The PDK used here is ASAP7 with modified .lib files: the timing, capacitance and power values were changed, while the .lef, .gds and wire RC files are unchanged. All results below are for the modified .lib, and differ from what the original PDK gives.

<file path="src/rtl/tsp_pkg.sv">
// Shared constants and helpers for the add/sub pipeline issue controller.
package tsp_pkg;

    // Register stages between pipe_op*_o and pipe_res_i in the attached pipeline.
    localparam int unsigned TSP_LATENCY = 2;
    localparam int unsigned TSP_DWIDTH  = 8;

    typedef logic [TSP_DWIDTH-1:0] tsp_data_t;

    // Width of a counter able to hold the values 0..depth inclusive.
    function automatic int unsigned cnt_w(input int unsigned depth);
        return $clog2(depth + 1);
    endfunction

endpackage

</file>
<file path="src/rtl/tsp_result_fifo.sv">
// First-word fall-through result buffer; head reads as zero while empty.
module tsp_result_fifo
    import tsp_pkg::*;
#(
    parameter int unsigned DWIDTH = 8,
    parameter int unsigned DEPTH  = 4
) (
    input  logic                      clk,
    input  logic                      rst,
    input  logic                      push,
    input  logic [DWIDTH-1:0]         push_data,
    input  logic                      pop,
    output logic [DWIDTH-1:0]         head,
    output logic                      full,
    output logic                      empty,
    output logic [cnt_w(DEPTH)-1:0]   count
);

    localparam int unsigned PW = (DEPTH > 1) ? $clog2(DEPTH) : 1;
    localparam int unsigned CW = cnt_w(DEPTH);

    logic [DWIDTH-1:0] mem [DEPTH];
    logic [PW-1:0]     wr_ptr_q, wr_ptr_d;
    logic [PW-1:0]     rd_ptr_q, rd_ptr_d;
    logic [CW-1:0]     count_q, count_d;

    // Pointers wrap modulo DEPTH, which need not be a power of two.
    function automatic logic [PW-1:0] ptr_inc(input logic [PW-1:0] p);
        return (p == PW'(DEPTH - 1)) ? '0 : p + 1'b1;
    endfunction

    // Next-state for pointers and occupancy.
    always_comb begin
        wr_ptr_d = wr_ptr_q;
        rd_ptr_d = rd_ptr_q;
        count_d  = count_q;
        if (push) wr_ptr_d = ptr_inc(wr_ptr_q);
        if (pop)  rd_ptr_d = ptr_inc(rd_ptr_q);
        case ({push, pop})
            2'b10:   count_d = count_q + 1'b1;
            2'b01:   count_d = count_q - 1'b1;
            default: count_d = count_q;
        endcase
    end

    // Pointer and count registers.
    always_ff @(posedge clk or negedge rst) begin
        if (!rst) begin
            wr_ptr_q <= '0;
            rd_ptr_q <= '0;
            count_q  <= '0;
        end else begin
            wr_ptr_q <= wr_ptr_d;
            rd_ptr_q <= rd_ptr_d;
            count_q  <= count_d;
        end
    end

    // Storage needs no reset: the head is masked while the buffer is empty.
    always_ff @(posedge clk) begin
        if (push) mem[wr_ptr_q] <= push_data;
    end

    assign full  = (count_q == CW'(DEPTH));
    assign empty = (count_q == '0);
    assign count = count_q;
    assign head  = empty ? '0 : mem[rd_ptr_q];

    a_no_overflow: assert property (@(posedge clk) disable iff (!rst) !(push && full && !pop));
    a_no_underflow: assert property (@(posedge clk) disable iff (!rst) !(pop && empty));

endmodule

</file>
<file path="src/rtl/tsp_issue_ctrl.sv">
// Issue/return flow control around a fixed-latency, non-stallable add/sub pipeline.
module tsp_issue_ctrl
    import tsp_pkg::*;
#(
    parameter int unsigned DWIDTH  = 8,
    parameter int unsigned LATENCY = TSP_LATENCY,
    parameter int unsigned DEPTH   = 4
) (
    input  logic              clk,
    input  logic              rst,
    input  logic              in_valid_i,
    output logic              in_ready_o,
    input  logic [DWIDTH-1:0] in_op1_i,
    input  logic [DWIDTH-1:0] in_op2_i,
    output logic [DWIDTH-1:0] pipe_op1_o,
    output logic [DWIDTH-1:0] pipe_op2_o,
    input  logic [DWIDTH-1:0] pipe_res_i,
    output logic              out_valid_o,
    input  logic              out_ready_i,
    output logic [DWIDTH-1:0] out_res_o,
    output logic              busy_o
);

    localparam int unsigned CW = cnt_w(DEPTH);

    logic [CW-1:0]      credits_q, credits_d;
    logic [LATENCY-1:0] vld_q;
    logic               issue;
    logic               pop;
    logic               fifo_full;
    logic               fifo_empty;
    logic [CW-1:0]      fifo_count;

    // A credit covers one slot either in flight or buffered, so a returning
    // result always has a FIFO entry waiting for it.
    assign in_ready_o  = (credits_q != '0);
    assign issue       = in_valid_i && in_ready_o;
    assign pop         = out_valid_o && out_ready_i;
    assign out_valid_o = !fifo_empty;

    // Idle cycles feed zeros to the pipeline.
    assign pipe_op1_o = issue ? in_op1_i : '0;
    assign pipe_op2_o = issue ? in_op2_i : '0;

    assign busy_o = (|vld_q) || (fifo_count != '0);

    // Credit next-state: issue consumes, pop returns, both together cancel.
    always_comb begin
        credits_d = credits_q;
        case ({issue, pop})
            2'b10:   credits_d = credits_q - 1'b1;
            2'b01:   credits_d = credits_q + 1'b1;
            default: credits_d = credits_q;
        endcase
    end

    // Credit counter and in-flight tag shift register.
    always_ff @(posedge clk or negedge rst) begin
        if (!rst) begin
            credits_q <= CW'(DEPTH);
            vld_q     <= '0;
        end else begin
            credits_q <= credits_d;
            vld_q[0]  <= issue;
            for (int k = 1; k < int'(LATENCY); k++) begin
                vld_q[k] <= vld_q[k-1];
            end
        end
    end

    tsp_result_fifo #(
        .DWIDTH (DWIDTH),
        .DEPTH  (DEPTH)
    ) u_fifo (
        .clk       (clk),
        .rst       (rst),
        .push      (vld_q[LATENCY-1]),
        .push_data (pipe_res_i),
        .pop       (pop),
        .head      (out_res_o),
        .full      (fifo_full),
        .empty     (fifo_empty),
        .count     (fifo_count)
    );

    a_credit_underflow: assert property (@(posedge clk) disable iff (!rst)
        !(issue && !pop && credits_q == '0));
    a_credit_overflow: assert property (@(posedge clk) disable iff (!rst)
        !(pop && !issue && credits_q == CW'(DEPTH)));
    a_push_into_full: assert property (@(posedge clk) disable iff (!rst)
        !(vld_q[LATENCY-1] && fifo_full && !pop));

endmodule
</file>
<file path="config.mk">
export PLATFORM = asap7
export DESIGN_NAME = tsp_issue_ctrl
export DESIGN_NICKNAME = d
export VERILOG_FILES = /design/src/rtl/tsp_pkg.sv /design/src/rtl/tsp_result_fifo.sv /design/src/rtl/tsp_issue_ctrl.sv
export SDC_FILE = /design/constraint.sdc
export NUM_CORES = 1
export LEC_CHECK = 0
export BUFFER_PORTS_ARGS = -buffer_cell BUFx2_ASAP7_75t_R
export CORE_MARGIN = 3
export CORE_UTILIZATION = 56
export CORNER = WC
export CTS_CLUSTER_DIAMETER = 25
export DETAILED_ROUTE_END_ITERATION = 10
export PLACE_DENSITY = 0.92
export SYNTH_ARGS = -nofsm -noshare
export SYNTH_HDL_FRONTEND = slang
export SYNTH_HIERARCHICAL = 1
export SYNTH_MINIMUM_KEEP_SIZE = 0
export SYNTH_SLANG_ARGS = --single-unit
export TNS_END_PERCENT = 50
export WC_NLDM_LIB_FILES = /design/modified/asap7sc7p5t_AO_RVT_SS_nldm_211120.lib /design/modified/asap7sc7p5t_INVBUF_RVT_SS_nldm_220122.lib /design/modified/asap7sc7p5t_OA_RVT_SS_nldm_211120.lib /design/modified/asap7sc7p5t_SIMPLE_RVT_SS_nldm_211120.lib /design/modified/asap7sc7p5t_SEQ_RVT_SS_nldm_220123.lib
</file>
<file path="constraint.sdc">
# times in ps, capacitances in fF
create_clock -name clk -period 623 [get_ports clk]
set_input_delay 31.15 -clock clk [delete_from_list [all_inputs] [get_ports clk]]
set_output_delay 31.15 -clock clk [all_outputs]
set_load 0.5 [all_outputs]
</file>
<file path="asap7_excerpts/config.mk">
# Excerpt of asap7/config.mk
# A value set with ?= is a default, which the design's own settings replace.
export DONT_USE_CELLS          = *x1p*_ASAP7* *xp*_ASAP7*
export DONT_USE_CELLS          += SDF* ICG*
export MIN_ROUTING_LAYER       ?= M2
export MIN_CLK_ROUTING_LAYER   ?= M4
export MAX_ROUTING_LAYER       ?= M7
</file>
<file path="asap7_excerpts/tech.lef">
# Excerpt of asap7/lef/asap7_tech_1x_201209.lef
LAYER M1
  TYPE ROUTING ;
  DIRECTION VERTICAL ;
  PITCH 0.036 ;
  WIDTH 0.018 ;
END M1
LAYER M2
  TYPE ROUTING ;
  DIRECTION HORIZONTAL ;
  WIDTH 0.018 ;
  PITCH 0.045 0.036 ;
END M2
LAYER M3
  TYPE ROUTING ;
  DIRECTION VERTICAL ;
  PITCH 0.036 ;
  WIDTH 0.018 ;
END M3
LAYER M4
  TYPE ROUTING ;
  DIRECTION HORIZONTAL ;
  PITCH 0.048 ;
  WIDTH 0.024 ;
END M4
LAYER M5
  TYPE ROUTING ;
  DIRECTION VERTICAL ;
  PITCH 0.048 ;
  WIDTH 0.024 ;
END M5
LAYER M6
  TYPE ROUTING ;
  DIRECTION HORIZONTAL ;
  PITCH 0.064 ;
  WIDTH 0.032 ;
END M6
LAYER M7
  TYPE ROUTING ;
  DIRECTION VERTICAL ;
  PITCH 0.064 ;
  WIDTH 0.032 ;
  TYPE ROUTING ;
  DIRECTION VERTICAL ;
END M7
# Excerpt of asap7/lef/asap7sc7p5t_28_R_1x_220121a.lef
SITE asap7sc7p5t
  CLASS CORE ;
  SIZE 0.054 BY 0.270 ;
END asap7sc7p5t
</file>
<file path="asap7_excerpts/setRC.tcl">
# Excerpt of asap7/setRC.tcl
# kohm/um and fF/um, for estimates until the routed wires are extracted.
set_layer_rc -layer M2 -resistance 4.62311E-02 -capacitance 1.84542E-01
set_layer_rc -layer M3 -resistance 3.63251E-02 -capacitance 1.53955E-01
set_layer_rc -layer M4 -resistance 2.03083E-02 -capacitance 1.89434E-01
set_layer_rc -layer M5 -resistance 1.93005E-02 -capacitance 1.71593E-01
set_layer_rc -layer M6 -resistance 1.18619E-02 -capacitance 1.76146E-01
set_layer_rc -layer M7 -resistance 1.25311E-02 -capacitance 1.47030E-01
set_wire_rc -signal -resistance 3.23151E-02 -capacitance 1.73323E-01
set_wire_rc -clock -resistance 5.13971E-02 -capacitance 1.44549E-01
</file>
<file path="asap7_excerpts/modified/cells.lib">
/* modified .lib: these are not the original PDK's values */
/* An excerpt, not the whole library; the values are the modified ones that the flow read. Cells:
   for some kinds of gate, the type with the most total area after synthesis of run 1. Some cells of
   the worst setup path after synthesis of run 1 are included. Some of that path's arcs have their
   delay table, with only the index points near the path's slews and loads. Where several tables fit
   an arc's edges, the slowest sets its delay; tables that set no delay on this path are left out.
   Further tables are examples, with their first few index points only. All files have the units and
   conditions of the first. Everything else is left out. */
/* /design/modified/asap7sc7p5t_AO_RVT_SS_nldm_211120.lib (modified) */
library (asap7sc7p5t_AO_RVT_SS_nldm_211120) {
  delay_model : table_lookup;
  capacitive_load_unit (1,ff);
  leakage_power_unit : "1pW";
  time_unit : "1ps";
  voltage_unit : "1V";
  nom_voltage : 0.63;
  lu_table_template (delay_template_7x7_x1) {
    variable_1 : input_net_transition;
    variable_2 : total_output_net_capacitance;
  }
  cell (AO21x1_ASAP7_75t_R) {
    area : 0.08748;
    leakage_power () {
      value : 590.361;
    }
    pin (Y) {
      direction : output;
      function : "(A1 * A2) + (B)";
      timing () {
        related_pin : "A1";
        timing_sense : positive_unate;
        timing_type : combinational;
        cell_rise (delay_template_7x7_x1) {
          index_1 ("5, 10");
          index_2 ("0.72, 1.44, 2.88");
          values ( \
            "39.9846, 48.493, 64.1689", \
            "42.0307, 50.5442, 66.2178" \
          );
        }
      }
    }
    pin (A1) {
      direction : input;
      capacitance : 0.442475;
    }
    pin (A2) {
      direction : input;
      capacitance : 0.454297;
    }
    pin (B) {
      direction : input;
      capacitance : 0.455061;
    }
  }
}
/* /design/modified/asap7sc7p5t_INVBUF_RVT_SS_nldm_220122.lib (modified) */
library (asap7sc7p5t_INVBUF_RVT_SS_nldm_211120) {
  lu_table_template (delay_template_7x7_x1) {
    variable_1 : input_net_transition;
    variable_2 : total_output_net_capacitance;
  }
  cell (BUFx12f_ASAP7_75t_R) {
    area : 0.26244;
    leakage_power () {
      value : 4299.85;
    }
    pin (Y) {
      direction : output;
      function : "A";
    }
    pin (A) {
      direction : input;
      capacitance : 2.15403;
    }
  }
  cell (BUFx2_ASAP7_75t_R) {
    area : 0.0729;
    pin (Y) {
      direction : output;
      function : "A";
      timing () {
        related_pin : "A";
        timing_sense : positive_unate;
        timing_type : combinational;
        cell_fall (delay_template_7x7_x1) {
          index_1 ("20, 40, 80");
          index_2 ("2.88, 5.76");
          values ( \
            "62.4276, 75.542", \
            "74.1115, 87.1737", \
            "93.0447, 106.61" \
          );
        }
      }
    }
    pin (A) {
      direction : input;
      capacitance : 0.501435;
    }
  }
  cell (INVx1_ASAP7_75t_R) {
    area : 0.04374;
    leakage_power () {
      value : 381.865;
    }
    pin (Y) {
      direction : output;
      function : "!A";
      timing () {
        related_pin : "A";
        timing_sense : negative_unate;
        timing_type : combinational;
        cell_fall (delay_template_7x7_x1) {
          index_1 ("40, 80");
          index_2 ("0.72, 1.44, 2.88, 5.76");
          values ( \
            "19.3999, 25.4162, 34.4781, 49.5423", \
            "26.1626, 34.8353, 47.55, 66.2515" \
          );
        }
      }
    }
    pin (A) {
      direction : input;
      capacitance : 0.555615;
    }
  }
}
/* /design/modified/asap7sc7p5t_OA_RVT_SS_nldm_211120.lib (modified) */
library (asap7sc7p5t_OA_RVT_SS_nldm_211120) {
  lu_table_template (delay_template_7x7_x1) {
    variable_1 : input_net_transition;
    variable_2 : total_output_net_capacitance;
  }
  power_lut_template (power_template_7x7_x1) {
    variable_1 : input_transition_time;
    variable_2 : total_output_net_capacitance;
  }
  cell (OA211x2_ASAP7_75t_R) {
    area : 0.11664;
    leakage_power () {
      value : 1571.3;
    }
    pin (Y) {
      direction : output;
      function : "(A1 * B * C) + (A2 * B * C)";
      timing () {
        related_pin : "A1";
        timing_sense : positive_unate;
        timing_type : combinational;
        cell_rise (delay_template_7x7_x1) {
          index_1 ("5, 10");
          index_2 ("1.44, 2.88, 5.76");
          values ( \
            "62.8043, 73.6349, 91.7646", \
            "65.1075, 75.9116, 94.0632" \
          );
        }
      }
      internal_power () {
        related_pin : "C";
        when : "(!A1 * A2 * B)";
        rise_power (power_template_7x7_x1) {
          index_1 ("5, 10, 20");
          index_2 ("1.44, 2.88");
          values ( \
            "0.173045, 0.17758", \
            "0.172231, 0.176779", \
            "0.170798, 0.175708" \
          );
        }
      }
    }
    pin (A1) {
      direction : input;
      capacitance : 0.484194;
    }
    pin (A2) {
      direction : input;
      capacitance : 0.515101;
    }
    pin (B) {
      direction : input;
      capacitance : 0.390488;
    }
    pin (C) {
      direction : input;
      capacitance : 0.401417;
    }
  }
}
/* /design/modified/asap7sc7p5t_SIMPLE_RVT_SS_nldm_211120.lib (modified) */
library (asap7sc7p5t_SIMPLE_RVT_SS_nldm_211120) {
  lu_table_template (delay_template_7x7_x1) {
    variable_1 : input_net_transition;
    variable_2 : total_output_net_capacitance;
  }
  power_lut_template (power_template_7x7_x1) {
    variable_1 : input_transition_time;
    variable_2 : total_output_net_capacitance;
  }
  cell (AND2x2_ASAP7_75t_R) {
    area : 0.08748;
    pin (Y) {
      direction : output;
      function : "(A * B)";
      timing () {
        related_pin : "A";
        timing_sense : positive_unate;
        timing_type : combinational;
        cell_fall (delay_template_7x7_x1) {
          index_1 ("20, 40, 80");
          index_2 ("1.44, 2.88");
          values ( \
            "50.6101, 57.4999", \
            "61.3515, 68.2155", \
            "78.9383, 86.1428" \
          );
        }
      }
    }
    pin (A) {
      direction : input;
      capacitance : 0.375897;
    }
    pin (B) {
      direction : input;
      capacitance : 0.411926;
    }
  }
  cell (AND3x1_ASAP7_75t_R) {
    area : 0.08748;
    leakage_power () {
      value : 572.964;
    }
    pin (Y) {
      direction : output;
      function : "(A * B * C)";
    }
    pin (A) {
      direction : input;
      capacitance : 0.460881;
    }
    pin (B) {
      direction : input;
      capacitance : 0.429352;
    }
    pin (C) {
      direction : input;
      capacitance : 0.428688;
    }
  }
  cell (NAND2x1_ASAP7_75t_R) {
    area : 0.08748;
    leakage_power () {
      value : 744.527;
    }
    pin (Y) {
      direction : output;
      function : "(!A) + (!B)";
    }
    pin (A) {
      direction : input;
      capacitance : 0.887903;
    }
    pin (B) {
      direction : input;
      capacitance : 0.887466;
    }
  }
  cell (NAND2x2_ASAP7_75t_R) {
    area : 0.1458;
    pin (Y) {
      direction : output;
      function : "(!A) + (!B)";
      timing () {
        related_pin : "B";
        timing_sense : negative_unate;
        timing_type : combinational;
        cell_rise (delay_template_7x7_x1) {
          index_1 ("20, 40");
          index_2 ("2.88, 5.76");
          values ( \
            "30.8195, 43.9711", \
            "40.5212, 54.0942" \
          );
        }
      }
    }
    pin (A) {
      direction : input;
      capacitance : 1.71957;
    }
    pin (B) {
      direction : input;
      capacitance : 1.83451;
    }
  }
  cell (NOR2x1_ASAP7_75t_R) {
    area : 0.08748;
    leakage_power () {
      value : 568.063;
    }
    pin (Y) {
      direction : output;
      function : "(!A * !B)";
      timing () {
        related_pin : "A";
        timing_sense : negative_unate;
        timing_type : combinational;
        cell_rise (delay_template_7x7_x1) {
          index_1 ("5, 10");
          index_2 ("0.72, 1.44");
          values ( \
            "14.2236, 18.9667", \
            "15.8883, 20.6666" \
          );
        }
      }
      internal_power () {
        related_pin : "B";
        rise_power (power_template_7x7_x1) {
          index_1 ("5, 10");
          index_2 ("0.72, 1.44");
          values ( \
            "0.202341, 0.205286", \
            "0.196916, 0.200448" \
          );
        }
      }
    }
    pin (A) {
      direction : input;
      capacitance : 0.789772;
    }
    pin (B) {
      direction : input;
      capacitance : 0.802749;
    }
  }
  cell (OR3x1_ASAP7_75t_R) {
    area : 0.08748;
    leakage_power () {
      value : 684.992;
    }
    pin (Y) {
      direction : output;
      function : "(A) + (B) + (C)";
    }
    pin (A) {
      direction : input;
      capacitance : 0.433851;
    }
    pin (B) {
      direction : input;
      capacitance : 0.403613;
    }
    pin (C) {
      direction : input;
      capacitance : 0.404025;
    }
  }
  cell (OR4x1_ASAP7_75t_R) {
    area : 0.10206;
    pin (Y) {
      direction : output;
      function : "(A) + (B) + (C) + (D)";
      timing () {
        related_pin : "D";
        timing_sense : positive_unate;
        timing_type : combinational;
        cell_fall (delay_template_7x7_x1) {
          index_1 ("20, 40");
          index_2 ("0.72, 1.44, 2.88");
          values ( \
            "78.2135, 86.49, 99.7146", \
            "82.3883, 90.6744, 103.889" \
          );
        }
      }
    }
    pin (A) {
      direction : input;
      capacitance : 0.437651;
    }
    pin (B) {
      direction : input;
      capacitance : 0.402805;
    }
    pin (C) {
      direction : input;
      capacitance : 0.399624;
    }
    pin (D) {
      direction : input;
      capacitance : 0.414707;
    }
  }
  cell (TIEHIx1_ASAP7_75t_R) {
    area : 0.04374;
    leakage_power () {
      value : 0.519119;
    }
    pin (H) {
      direction : output;
      function : "1";
    }
  }
  cell (XNOR2x2_ASAP7_75t_R) {
    area : 0.16038;
    leakage_power () {
      value : 1967.98;
    }
    pin (Y) {
      direction : output;
      function : "(A * B) + (!A * !B)";
      timing () {
        related_pin : "B";
        timing_sense : negative_unate;
        timing_type : combinational;
        when : "!A";
        cell_rise (delay_template_7x7_x1) {
          index_1 ("5, 10, 20");
          index_2 ("1.44, 2.88, 5.76");
          values ( \
            "40.4567, 45.4289, 54.58", \
            "41.6276, 46.6032, 55.7448", \
            "44.4419, 49.4098, 58.5731" \
          );
        }
      }
    }
    pin (A) {
      direction : input;
      capacitance : 0.730775;
    }
    pin (B) {
      direction : input;
      capacitance : 0.695621;
    }
  }
}
/* /design/modified/asap7sc7p5t_SEQ_RVT_SS_nldm_220123.lib (modified) */
library (asap7sc7p5t_SEQ_RVT_SS_nldm_220123) {
  lu_table_template (delay_template_7x7) {
    variable_1 : input_net_transition;
    variable_2 : total_output_net_capacitance;
  }
  power_lut_template (passive_power_template_7x1) {
    variable_1 : input_transition_time;
  }
  cell (DFFASRHQNx1_ASAP7_75t_R) {
    area : 0.37908;
    pin (QN) {
      direction : output;
      function : "IQN";
      timing () {
        related_pin : "CLK";
        timing_sense : non_unate;
        timing_type : rising_edge;
        cell_rise (delay_template_7x7) {
          index_1 ("5, 10, 20");
          index_2 ("1.44, 2.88");
          values ( \
            "85.2127, 98.9649", \
            "87.1066, 100.855", \
            "90.9072, 104.657" \
          );
        }
      }
    }
    pin (CLK) {
      direction : input;
      capacitance : 0.468701;
    }
    pin (D) {
      direction : input;
      capacitance : 0.570036;
    }
    pin (RESETN) {
      direction : input;
      capacitance : 0.760347;
    }
    pin (SETN) {
      direction : input;
      capacitance : 1.10852;
    }
    ff (IQN,IQNN) {
      clear : "!SETN";
      clocked_on : "CLK";
      next_state : "!D";
      preset : "!RESETN";
    }
  }
  cell (DFFHQNx1_ASAP7_75t_R) {
    area : 0.2916;
    leakage_power () {
      value : 1416.71;
    }
    pin (QN) {
      direction : output;
      function : "IQN";
    }
    pin (CLK) {
      direction : input;
      capacitance : 0.482369;
      internal_power () {
        when : "(!D * !QN)";
        fall_power (passive_power_template_7x1) {
          index_1 ("5, 10, 20");
          values ( \
            "0.518997, 0.516579, 0.511867" \
          );
        }
      }
    }
    pin (D) {
      direction : input;
      capacitance : 0.566704;
    }
    ff (IQN,IQNN) {
      clocked_on : "CLK";
      next_state : "!D";
    }
  }
}
</file>
(results with the modified .lib)
==> Use of the excerpt's cells after synthesis of run 1 <==
{ "synth_cells_by_type": {"columns": ["cell", "n", "area_um2"], "rows": [
  ["DFFHQNx1", 32, 9.331],
  ["DFFASRHQNx1", 12, 4.549],
  ["NOR2x1", 33, 2.887],
  ["OA211x2", 19, 2.216],
  ["AO21x1", 25, 2.187],
  ["BUFx12f", 6, 1.575],
  ["NAND2x1", 17, 1.487],
  ["AND3x1", 16, 1.400],
  ["INVx1", 31, 1.356],
  ["XNOR2x2", 8, 1.283],
  ["OR3x1", 4, 0.350],
  ["OR4x1", 3, 0.306],
  ["AND2x2", 2, 0.175],
  ["BUFx2", 2, 0.146],
  ["NAND2x2", 1, 0.146],
  ["TIEHIx1", 2, 0.087],
  ["types not in the excerpt (14)", 47, 5.263],
  ["total", 260, 34.744]
]} }

==> Worst setup path after synthesis of run 1, arc by arc <==
Ideal clock, no wire load.
{ "synth_path_start": {"path_kind": "register to register", "launch_clock_arrival_ps": 0.0} }
{ "synth_path_arcs": {"columns": ["cell", "pins", "edge_in_out", "input_transition_ps", "load_cap_fF", "cell_delay_ps", "out_arrival_ps"], "rows": [
  ["DFFASRHQNx1", "CLK -> QN", "rise -> rise", 0.0, 1.86, 87.3, 87.3],
  ["INVx1", "A -> Y", "rise -> fall", 48.5, 2.35, 33.6, 120.9],
  ["OR3x1", "B -> Y", "fall -> fall", 36.8, 0.50, 62.4, 183.3],
  ["BUFx2", "A -> Y", "fall -> fall", 22.0, 5.05, 73.5, 256.8],
  ["INVx1", "A -> Y", "fall -> rise", 53.4, 3.11, 46.3, 303.0],
  ["INVx4", "A -> Y", "rise -> fall", 60.3, 2.33, 20.4, 323.4],
  ["NAND2x2", "B -> Y", "fall -> rise", 21.3, 4.79, 40.2, 363.6],
  ["INVx8", "A -> Y", "rise -> fall", 60.7, 4.88, 21.0, 384.6],
  ["OR4x1", "D -> Y", "fall -> fall", 22.0, 0.37, 74.6, 459.1],
  ["AND2x2", "A -> Y", "fall -> fall", 24.9, 0.63, 49.4, 508.5],
  ["XNOR2x2", "B -> Y", "fall -> rise", 17.0, 0.57, 40.6, 549.1]
]} }
{ "synth_path_end": {"t_arrival_ps": 549.1, "t_required_ps": 588.2, "path_slack_ps": 39.2} }

(results with the modified .lib)
==> results.cfg, run 1 <==
[floorplanning]
io_pins = 55
coreArea_um2 = 59.19
fp-row-count = 28
die_h_um = 13.87
die-width_um = 13.87
die_area_um2 = 192.3
start_util = 0.5855

[synth]
syn-instance-count = 259
netlist_area_um2 = 34.66
syn_avg_cell_area_um2 = 0.1338
yosysWarnings = 33

[layout]
final_cells = 398
finalNetCount = 369
layout-drive-gt1-share = 0.4474
diodes = 0
syn2layout_area_growth_pct = 17.58
final_util = 0.6884
final_area_um2 = 40.75
layout_common_cells = BUFx2 (84), NOR2x1 (33), DFFHQNx1 (32)
layout_commonest_cell = BUFx2

[sta]
fmax_ghz = 1.569
hold_violations = 0
setup_slack_ps = -14.32
maxSlewHeadroom = 0.1112
skew_ps = 13.78
whs_ps = 23.61
min_period_over_period = 1.023
rsz0062_at_grt = yes
finalSetupViolations = 8
worst_pin_slew_ps = 284.4
final-max-slew-violation-count = 0
min_period_ps = 637.3

[cts]
clk_path_buf_depth = 2
cts_inserted_buffers = 5
cts_root_buf = BUFx2
cts.htree.levels = 2
path_clk_slew_ps = 101
cts_tree = done
clk_latency_ps = 145
clock-sinks = 44

[worst_setup_path]
crit_family = compound AO/OA/AOI/OAI gates
reg2reg_slack_ps = 79
worstPathRequired_ps = 592
start_kind = flop
slowest_delay_ps = 120
critPathBufInv = 2
endpoint_kind = primary output
path_max_fanout = 34
r2r-start = u_fifo/count[0]
crit_chain = BUFx12f -> NAND2x1 -> OA211x2 -> OA21x2 -> BUFx2
r2r_end = u_fifo/count[2]
critical_path_arrival_ps = 606
endpoint = out_res_o[3]
crit_slowest_cell = DFFASRHQNx1
critical_path_class = reg2out
path_depth = 5
reg2reg_depth = 9
startpoint = u_fifo/rd_ptr_q[0]

[detailed_routing]
route.m3.wl_um = 359
m2Wirelength_um = 205
ant_nets = 0
dr_wl_m4_um = 55
vias_per_cell = 6.156
first_pass_iters = 4
drc = 0
wl_um = 693
wl_per_cell_um = 1.741
drtIter0Drc = 97
dr_total_vias = 2450

[placed_design]
placed_cells = 365
gp_congestion = 0.5452
place_area_um2 = 38.07
hpwl_um = 521.8
portBuffers = 54

[power_and_ir_drop]
clockPowerShare = 0.074
share_comb_of_total_power = 0.508
ir_drop_mv = 2.236
seqPwrFrac = 0.418
switching_power_uw = 124.8
power.share.switching = 0.3186
p_leak_nw = 204.1
totalPowerFinal_uw = 391.6
internal_power_uw = 266.7
powerDensity_mw_per_mm2 = 9610

[grt]
grt_usage = 0.04385
grt_max_degree = 35
grt_pass1_wl_mm = 1.094
first_global_vias = 2272
gr-total-overflow = 0

[status]
outcome = finished with violations
violations = setup timing

[run]
maxCapViolCount = 0

[hold_path]
hp-class = in2async
[what timing repair did]
item	4_1_cts	5_1_grt
pin swaps	0	8
hold buffers	23	0
gates resized for setup	4	1
setup buffers	2	0
endpoints found under the setup margin	24	16
hold endpoints to repair	47	0
[final cells by class]
cell class | instances | area (µm²)
fill | 286 | 18.44
sequential | 44 | 13.88
clock inverter | 2 | 0.1604
multi-input combinational | 160 | 15.97
tie | 12 | 0.5249
timing repair buffer | 84 | 6.503
tap | 56 | 1.633
clock buffer | 6 | 0.4374
inverter | 34 | 1.648
[worst min-delay path by stage]
stage | endpoint | slack [ps] | depth (start not counted)
CTS | vld_q[1] | 22 | 4
detailed placement | vld_q[1] | 74 | 1
floorplan | credits_q[2] | -13 | 0
finish | u_fifo/count[2] | 24 | 4
global placement | vld_q[1] | 73 | 1
global route | credits_q[0] | 20 | 5
[metal layers]
layer	share of wire	up-vias	global-route usage
M7	0	-	0
M4	0.079	58	0.01463
M2	0.30	1256	0.07740
M3	0.52	135	0.09111
M5	0.11	0	0.03095
M6	0	0	0
M1	-	1001	-
[registers in the layout, summed over array words and instances, names as in the netlist]
signal,cells
u_fifo/mem,32
credits_q,3
u_fifo/rd_ptr_q,2
u_fifo/wr_ptr_q,2
vld_q,2
u_fifo/count,3
[stage by stage]
stage | worst slack, ps | TNS (ps)
global route | -42.81 | -265.1
global placement | 114.2 | 0
finish | -14.32 | -68.22
detailed placement | 97.97 | 0
CTS | -10.65 | -65.50
floorplan | 45.79 | 0
[power groups by stage]
stage | clock network (mW) | logic [mW] | registers (mW)
global placement | 0 | 0.191 | 0.167
global route | 0.0310 | 0.211 | 0.167
floorplan | 0 | 0.180 | 0.164
finish | 0.0288 | 0.199 | 0.164
CTS | 0.0293 | 0.201 | 0.164
detailed placement | 0 | 0.193 | 0.167
[worst min-delay path, stage by stage]
cell,delay (ps)
BUFx2,31
BUFx2,42
BUFx2,42
BUFx2,91
Power figures use the tool's default switching activity.
==> run 2, diff against run 1 <==
==> constraint.sdc (replaced) <==
# times in ps, capacitances in fF
create_clock -name clk -period 623 [get_ports clk]
set_input_delay 93.45 -clock clk [delete_from_list [all_inputs] [get_ports clk]]
set_output_delay 93.45 -clock clk [all_outputs]
set_load 0.5 [all_outputs]
(results with the modified .lib)
==> run 2 against run 1 <==
The flow still finishes with violations (setup timing). Non-clock buffer count is 15 lower. First-iteration DRC count fell by 20%. Clock power rose by 1%. Sequential power about the same. Critical endpoint is now out_res_o[4].
==> results.cfg, run 2 (same netlist as run 1, synthesis figures left out) <==
[detailed_routing]
wl_um = 689
drtIter0Drc = 78
drc = 0
vias_per_cell = 6.219
first_pass_iters = 3
ant_nets = 0
wl_per_cell_um = 1.794
dr_total_vias = 2388

[layout]
finalNetCount = 355
syn2layout_area_growth_pct = 14.68
diodes = 0
layout_commonest_cell = BUFx2
largest_reg_flops = 32
final_util = 0.6714
layout_common_cells = BUFx2 (71), NOR2x1 (33), DFFHQNx1 (32)
layout-drive-gt1-share = 0.4268
top_register = u_fifo/mem

[floorplanning]
fp-row-count = 28
die-width_um = 13.87
die_area_um2 = 192.3
die_h_um = 13.87
coreArea_um2 = 59.19
io_pins = 55
start_util = 0.5855

[worst_setup_path]
critical_path_class = reg2out
crit_slowest_cell = DFFASRHQNx1
worstPathRequired_ps = 530
start_kind = flop
r2r_end = u_fifo/count[2]
path_max_fanout = 34
critical_path_arrival_ps = 605
crit_chain = BUFx12f -> NAND2x1 -> OA211x2 -> OA21x2 -> BUFx2
reg2reg_slack_ps = 89
critPathBufInv = 2
reg2reg_depth = 9
slowest_delay_ps = 120
crit_family = compound AO/OA/AOI/OAI gates
endpoint_kind = primary output
r2r-start = u_fifo/count[1]

[cts]
clock-sinks = 44
cts_root_buf = BUFx2
cts_inserted_buffers = 5
cts.htree.levels = 2
clk_path_buf_depth = 2
cts_tree = done
clk_latency_ps = 145
path_clk_slew_ps = 106

[placed_design]
portBuffers = 54
gp_congestion = 0.5457
hpwl_um = 527.2

[sta]
whs_ps = 5.020
worst_pin_slew_ps = 273.7
fmax_ghz = 1.432
finalSetupViolations = 8
min_period_ps = 698.4
hold_violations = 0
setup_slack_ps = -75.44
maxSlewHeadroom = 0.1446
skew_ps = 16.38
min_period_over_period = 1.121
final-max-slew-violation-count = 0
rsz0062_at_grt = yes
tns_ps = -540.1

[power_and_ir_drop]
powerDensity_mw_per_mm2 = 9927
ir_drop_mv = 2.375
p_leak_nw = 199.3

[status]
outcome = finished with violations
violations = setup timing

[run]
maxCapViolCount = 0

[grt]
grt_pass1_wl_mm = 1.067
grt_usage = 0.04213
gr-total-overflow = 0
grt_max_degree = 35
first_global_vias = 2238

[hold_path]
hp-class = in2async
run 2: cell count changes in the layout (fill, tap and decap cells not counted), sizes merged:
cell / delta
BUF: -15
OR3: +1
run 2: timing repair:
| item | 4_1_cts | 5_1_grt |
|---|---|---|
| cloned | 0 | 1 |
| gates resized for setup | 4 | 1 |
| setup buffers | 5 | 1 |
| hold buffers | 1 | 2 |
| endpoints found under the hold margin | 12 | 6 |
| pin swaps | 0 | 1 |
| setup endpoints to repair | 25 | 24 |
run 2: layer usage:
layer | GRT usage | wire length [µm] | vias to the layer above
M2 | 0.07474 | 216 | 1228
M5 | 0.03240 | 80 | 0
M7 | 0 | 0 | -
M6 | 0 | 0 | 0
M1 | - | - | 975
M4 | 0.01361 | 54 | 58
M3 | 0.08554 | 337 | 127
run 2: worst max-delay path by stage:
stage	end	cells after the start	startpoint
after floorplan	u_fifo/count[2]	10	u_fifo/count[0]
after global placement	out_res_o[3]	4	u_fifo/rd_ptr_q[1]
after detailed placement	out_res_o[3]	4	u_fifo/rd_ptr_q[1]
after CTS	out_res_o[1]	5	u_fifo/rd_ptr_q[0]
after global routing	out_res_o[1]	5	u_fifo/rd_ptr_q[0]
final	out_res_o[4]	5	u_fifo/rd_ptr_q[0]
run 2: power breakdown:
group / switching (mW) / total (mW) / internal [mW]
Combinational: 0.0817 / 0.203 / 0.121
Sequential: 0.0223 / 0.162 / 0.140
Clock: 0.0216 / 0.0292 / 0.00758
Total: 0.126 / 0.395 / 0.269
run 2: per-stage QoR:
step                      area (µm²)  total power [mW]  std cells  setup WS [ps]
after floorplan                35.09            0.3447        269          45.79
after global placement         38.16            0.3576        366          78.21
after detailed placement       38.16            0.3603        366          74.36
after CTS                      39.42            0.3936        380         -68.99
after global routing           39.75            0.4110        384         -93.59
final                          39.75            0.3946        384         -75.44
run 2: worst register-to-register path: stages (launching register included):
cell and delay (ps):
DFFASRHQNx1 113, INVx1 31, OR3x1 69, INVx1 41, INVx4 22, NAND2x2 42
INVx8 24, OR4x1 78, AND2x2 51, XNOR2x2 41
run 2: cell type report:
| type | count | area [µm²] |
|---|---|---|
| fill | 281 | 19.45 |
| multi-input combinational | 161 | 16.07 |
| sequential | 44 | 13.88 |
| timing repair buffer | 69 | 5.380 |
| inverter | 34 | 1.662 |
| tap | 56 | 1.633 |
| tie | 12 | 0.5249 |
| clock buffer | 6 | 0.4374 |
| clock inverter | 2 | 0.1604 |
==> run 3, diff against run 2 <==
Settings changed: CELL_PAD_IN_SITES_DETAIL_PLACEMENT set to 1, CELL_PAD_IN_SITES_GLOBAL_PLACEMENT set to 1, CORE_UTILIZATION 56 to 44.
(results with the modified .lib)
==> run 3 against run 2 <==
The flow still finishes with violations (setup timing). Non-clock buffer count up 7. Combinational power up 3%. Cell count up 3.1%. Die area up 15%. Via count up 1.7%. Design area up 1.3%. Global-route usage up 0.13 points. Sequential power about the same. Maximum frequency up 1.1%. Clock power down 4%. Critical path type unchanged. Largest power group unchanged. Highest routed layer unchanged.
==> results.cfg, run 3 (same netlist as run 1, synthesis figures left out) <==
[sta]
setup_slack_ps = -67.93
fmax_ghz = 1.447
rsz0062_at_grt = yes
min_period_ps = 690.9
finalSetupViolations = 8
hold_violations = 0
maxSlewHeadroom = 0.4013
tns_ps = -502.5
worst_pin_slew_ps = 191.6
min_period_over_period = 1.109
final-max-slew-violation-count = 0
skew_ps = 15.42

[placed_design]
portBuffers = 54
hpwl_um = 600.4
place_area_um2 = 38.43
pre_cts_ws_ps = 74.66
placed_cells = 375
gp_congestion = 0.5271

[grt]
m4_usage = 0.01100
gr-total-overflow = 0
m3_usage = 0.09247
grt_max_degree = 25
busiest_layer = M3
grt_usage = 0.04342
first_global_vias = 2407
grt_pass1_wl_mm = 1.250
grt_use_m2 = 0.07962

[detailed_routing]
vias_per_cell = 6.134
drc = 0
ant_nets = 0
dr_total_vias = 2429
drtIter0Drc = 47
wl_um = 799
wl_per_cell_um = 2.018
first_pass_iters = 4

[power_and_ir_drop]
totalPowerFinal_uw = 400.4
ir_drop_mv = 2.509
p_leak_nw = 200.4
powerDensity_mw_per_mm2 = 9947

[layout]
final_area_um2 = 40.26
largest_reg_flops = 32
layout_commonest_cell = BUFx2
final_cells = 396
syn2layout_area_growth_pct = 16.15
finalNetCount = 362
diodes = 0
n_fill_cell = 550
top_register = u_fifo/mem
layout_common_cells = BUFx2 (71), NOR2x1 (33), DFFHQNx1 (32)
layout-drive-gt1-share = 0.4341

[floorplanning]
fp-row-count = 31
die_h_um = 14.87
die-width_um = 14.87
start_util = 0.4704
die_area_um2 = 221.2
coreArea_um2 = 73.67
io_pins = 55

[worst_setup_path]
reg2reg_slack_ps = 87
reg2reg_depth = 9
path_max_fanout = 17
startpoint = u_fifo/rd_ptr_q[0]
endpoint = out_res_o[1]
critical_path_class = reg2out
r2r-start = u_fifo/count[0]
r2r_end = u_fifo/count[2]
critical_path_arrival_ps = 597
worstPathRequired_ps = 530
endpoint_kind = primary output
start_kind = flop

[hold_path]
hp-class = in2reg

[cts]
clk_path_buf_depth = 2
cts.htree.levels = 2
cts_inserted_buffers = 5
clk_latency_ps = 148
cts_root_buf = BUFx2
cts_tree = done
path_clk_slew_ps = 102
clock-sinks = 44

[status]
outcome = finished with violations
violations = setup timing

[run]
maxCapViolCount = 0
run 3: per-layer routing:
layer	vias up	part of all wire	wire length [µm]
M7	-	0	0
M6	0	0	0
M5	0	0.086	69
M4	49	0.064	51
M3	115	0.53	426
M2	1277	0.31	251
M1	988	-	-
run 3: worst min-delay path by stage:
stage | from | endpoint | slack (ps) | depth (start not counted)
global placement | vld_q[0] | vld_q[1] | 73 | 1
finish | pipe_res_i[6] | u_fifo/mem[3][6] | 9 | 2
floorplan | rst | credits_q[2] | 50 | 0
CTS | rst | vld_q[0] | 4 | 2
detailed placement | vld_q[0] | vld_q[1] | 74 | 1
global route | pipe_res_i[6] | u_fifo/mem[3][6] | 0.06 | 2
run 3: critical path, stage by stage (launching register included):
cell         delay (ps)
DFFASRHQNx1         122
BUFx6f               80
NAND2x1              27
OA211x2              97
OA21x2               69
BUFx2                53
run 3: power by group:
part           leakage, nW  total (mW)  switching (mW)  internal [mW]
Combinational          142       0.210          0.0862          0.124
Sequential            55.8       0.162          0.0220          0.140
Clock                 2.90      0.0280          0.0209        0.00715
Total                  200       0.400           0.129          0.271
run 3: layout make-up:
type,instances,area (µm²),share of cell area
multi-input cells,161,16.07,0.3991
flip-flops and latches,44,13.88,0.3448
repair buffers,76,5.803,0.1442
well taps,62,1.808,0.04491
inverters,34,1.648,0.04093
tie cells,12,0.5249,0.01304
clock buffers,6,0.4520,0.01123
clock inverters,1,0.07290,0.001811
run 3: stage by stage:
| stage | hold slack, ps | util |
|---|---|---|
| after floorplan | 49.75 | - |
| after global placement | 73.00 | 0.5217 |
| after detailed placement | 74.13 | 0.5217 |
| after CTS | 3.825 | 0.5421 |
| after global routing | 0.05564 | 0.5464 |
| final | 9.012 | 0.5464 |
run 3: repair_timing:
| item | in CTS | in global routing |
|---|---|---|
| cloned | 1 | 0 |
| resized for setup | 10 | 2 |
| pin swaps | 1 | 0 |
| setup endpoints to repair | 25 | 15 |
| hold buffers | 1 | 4 |
| setup buffers | 8 | 0 |
| hold endpoints to repair | 12 | 18 |
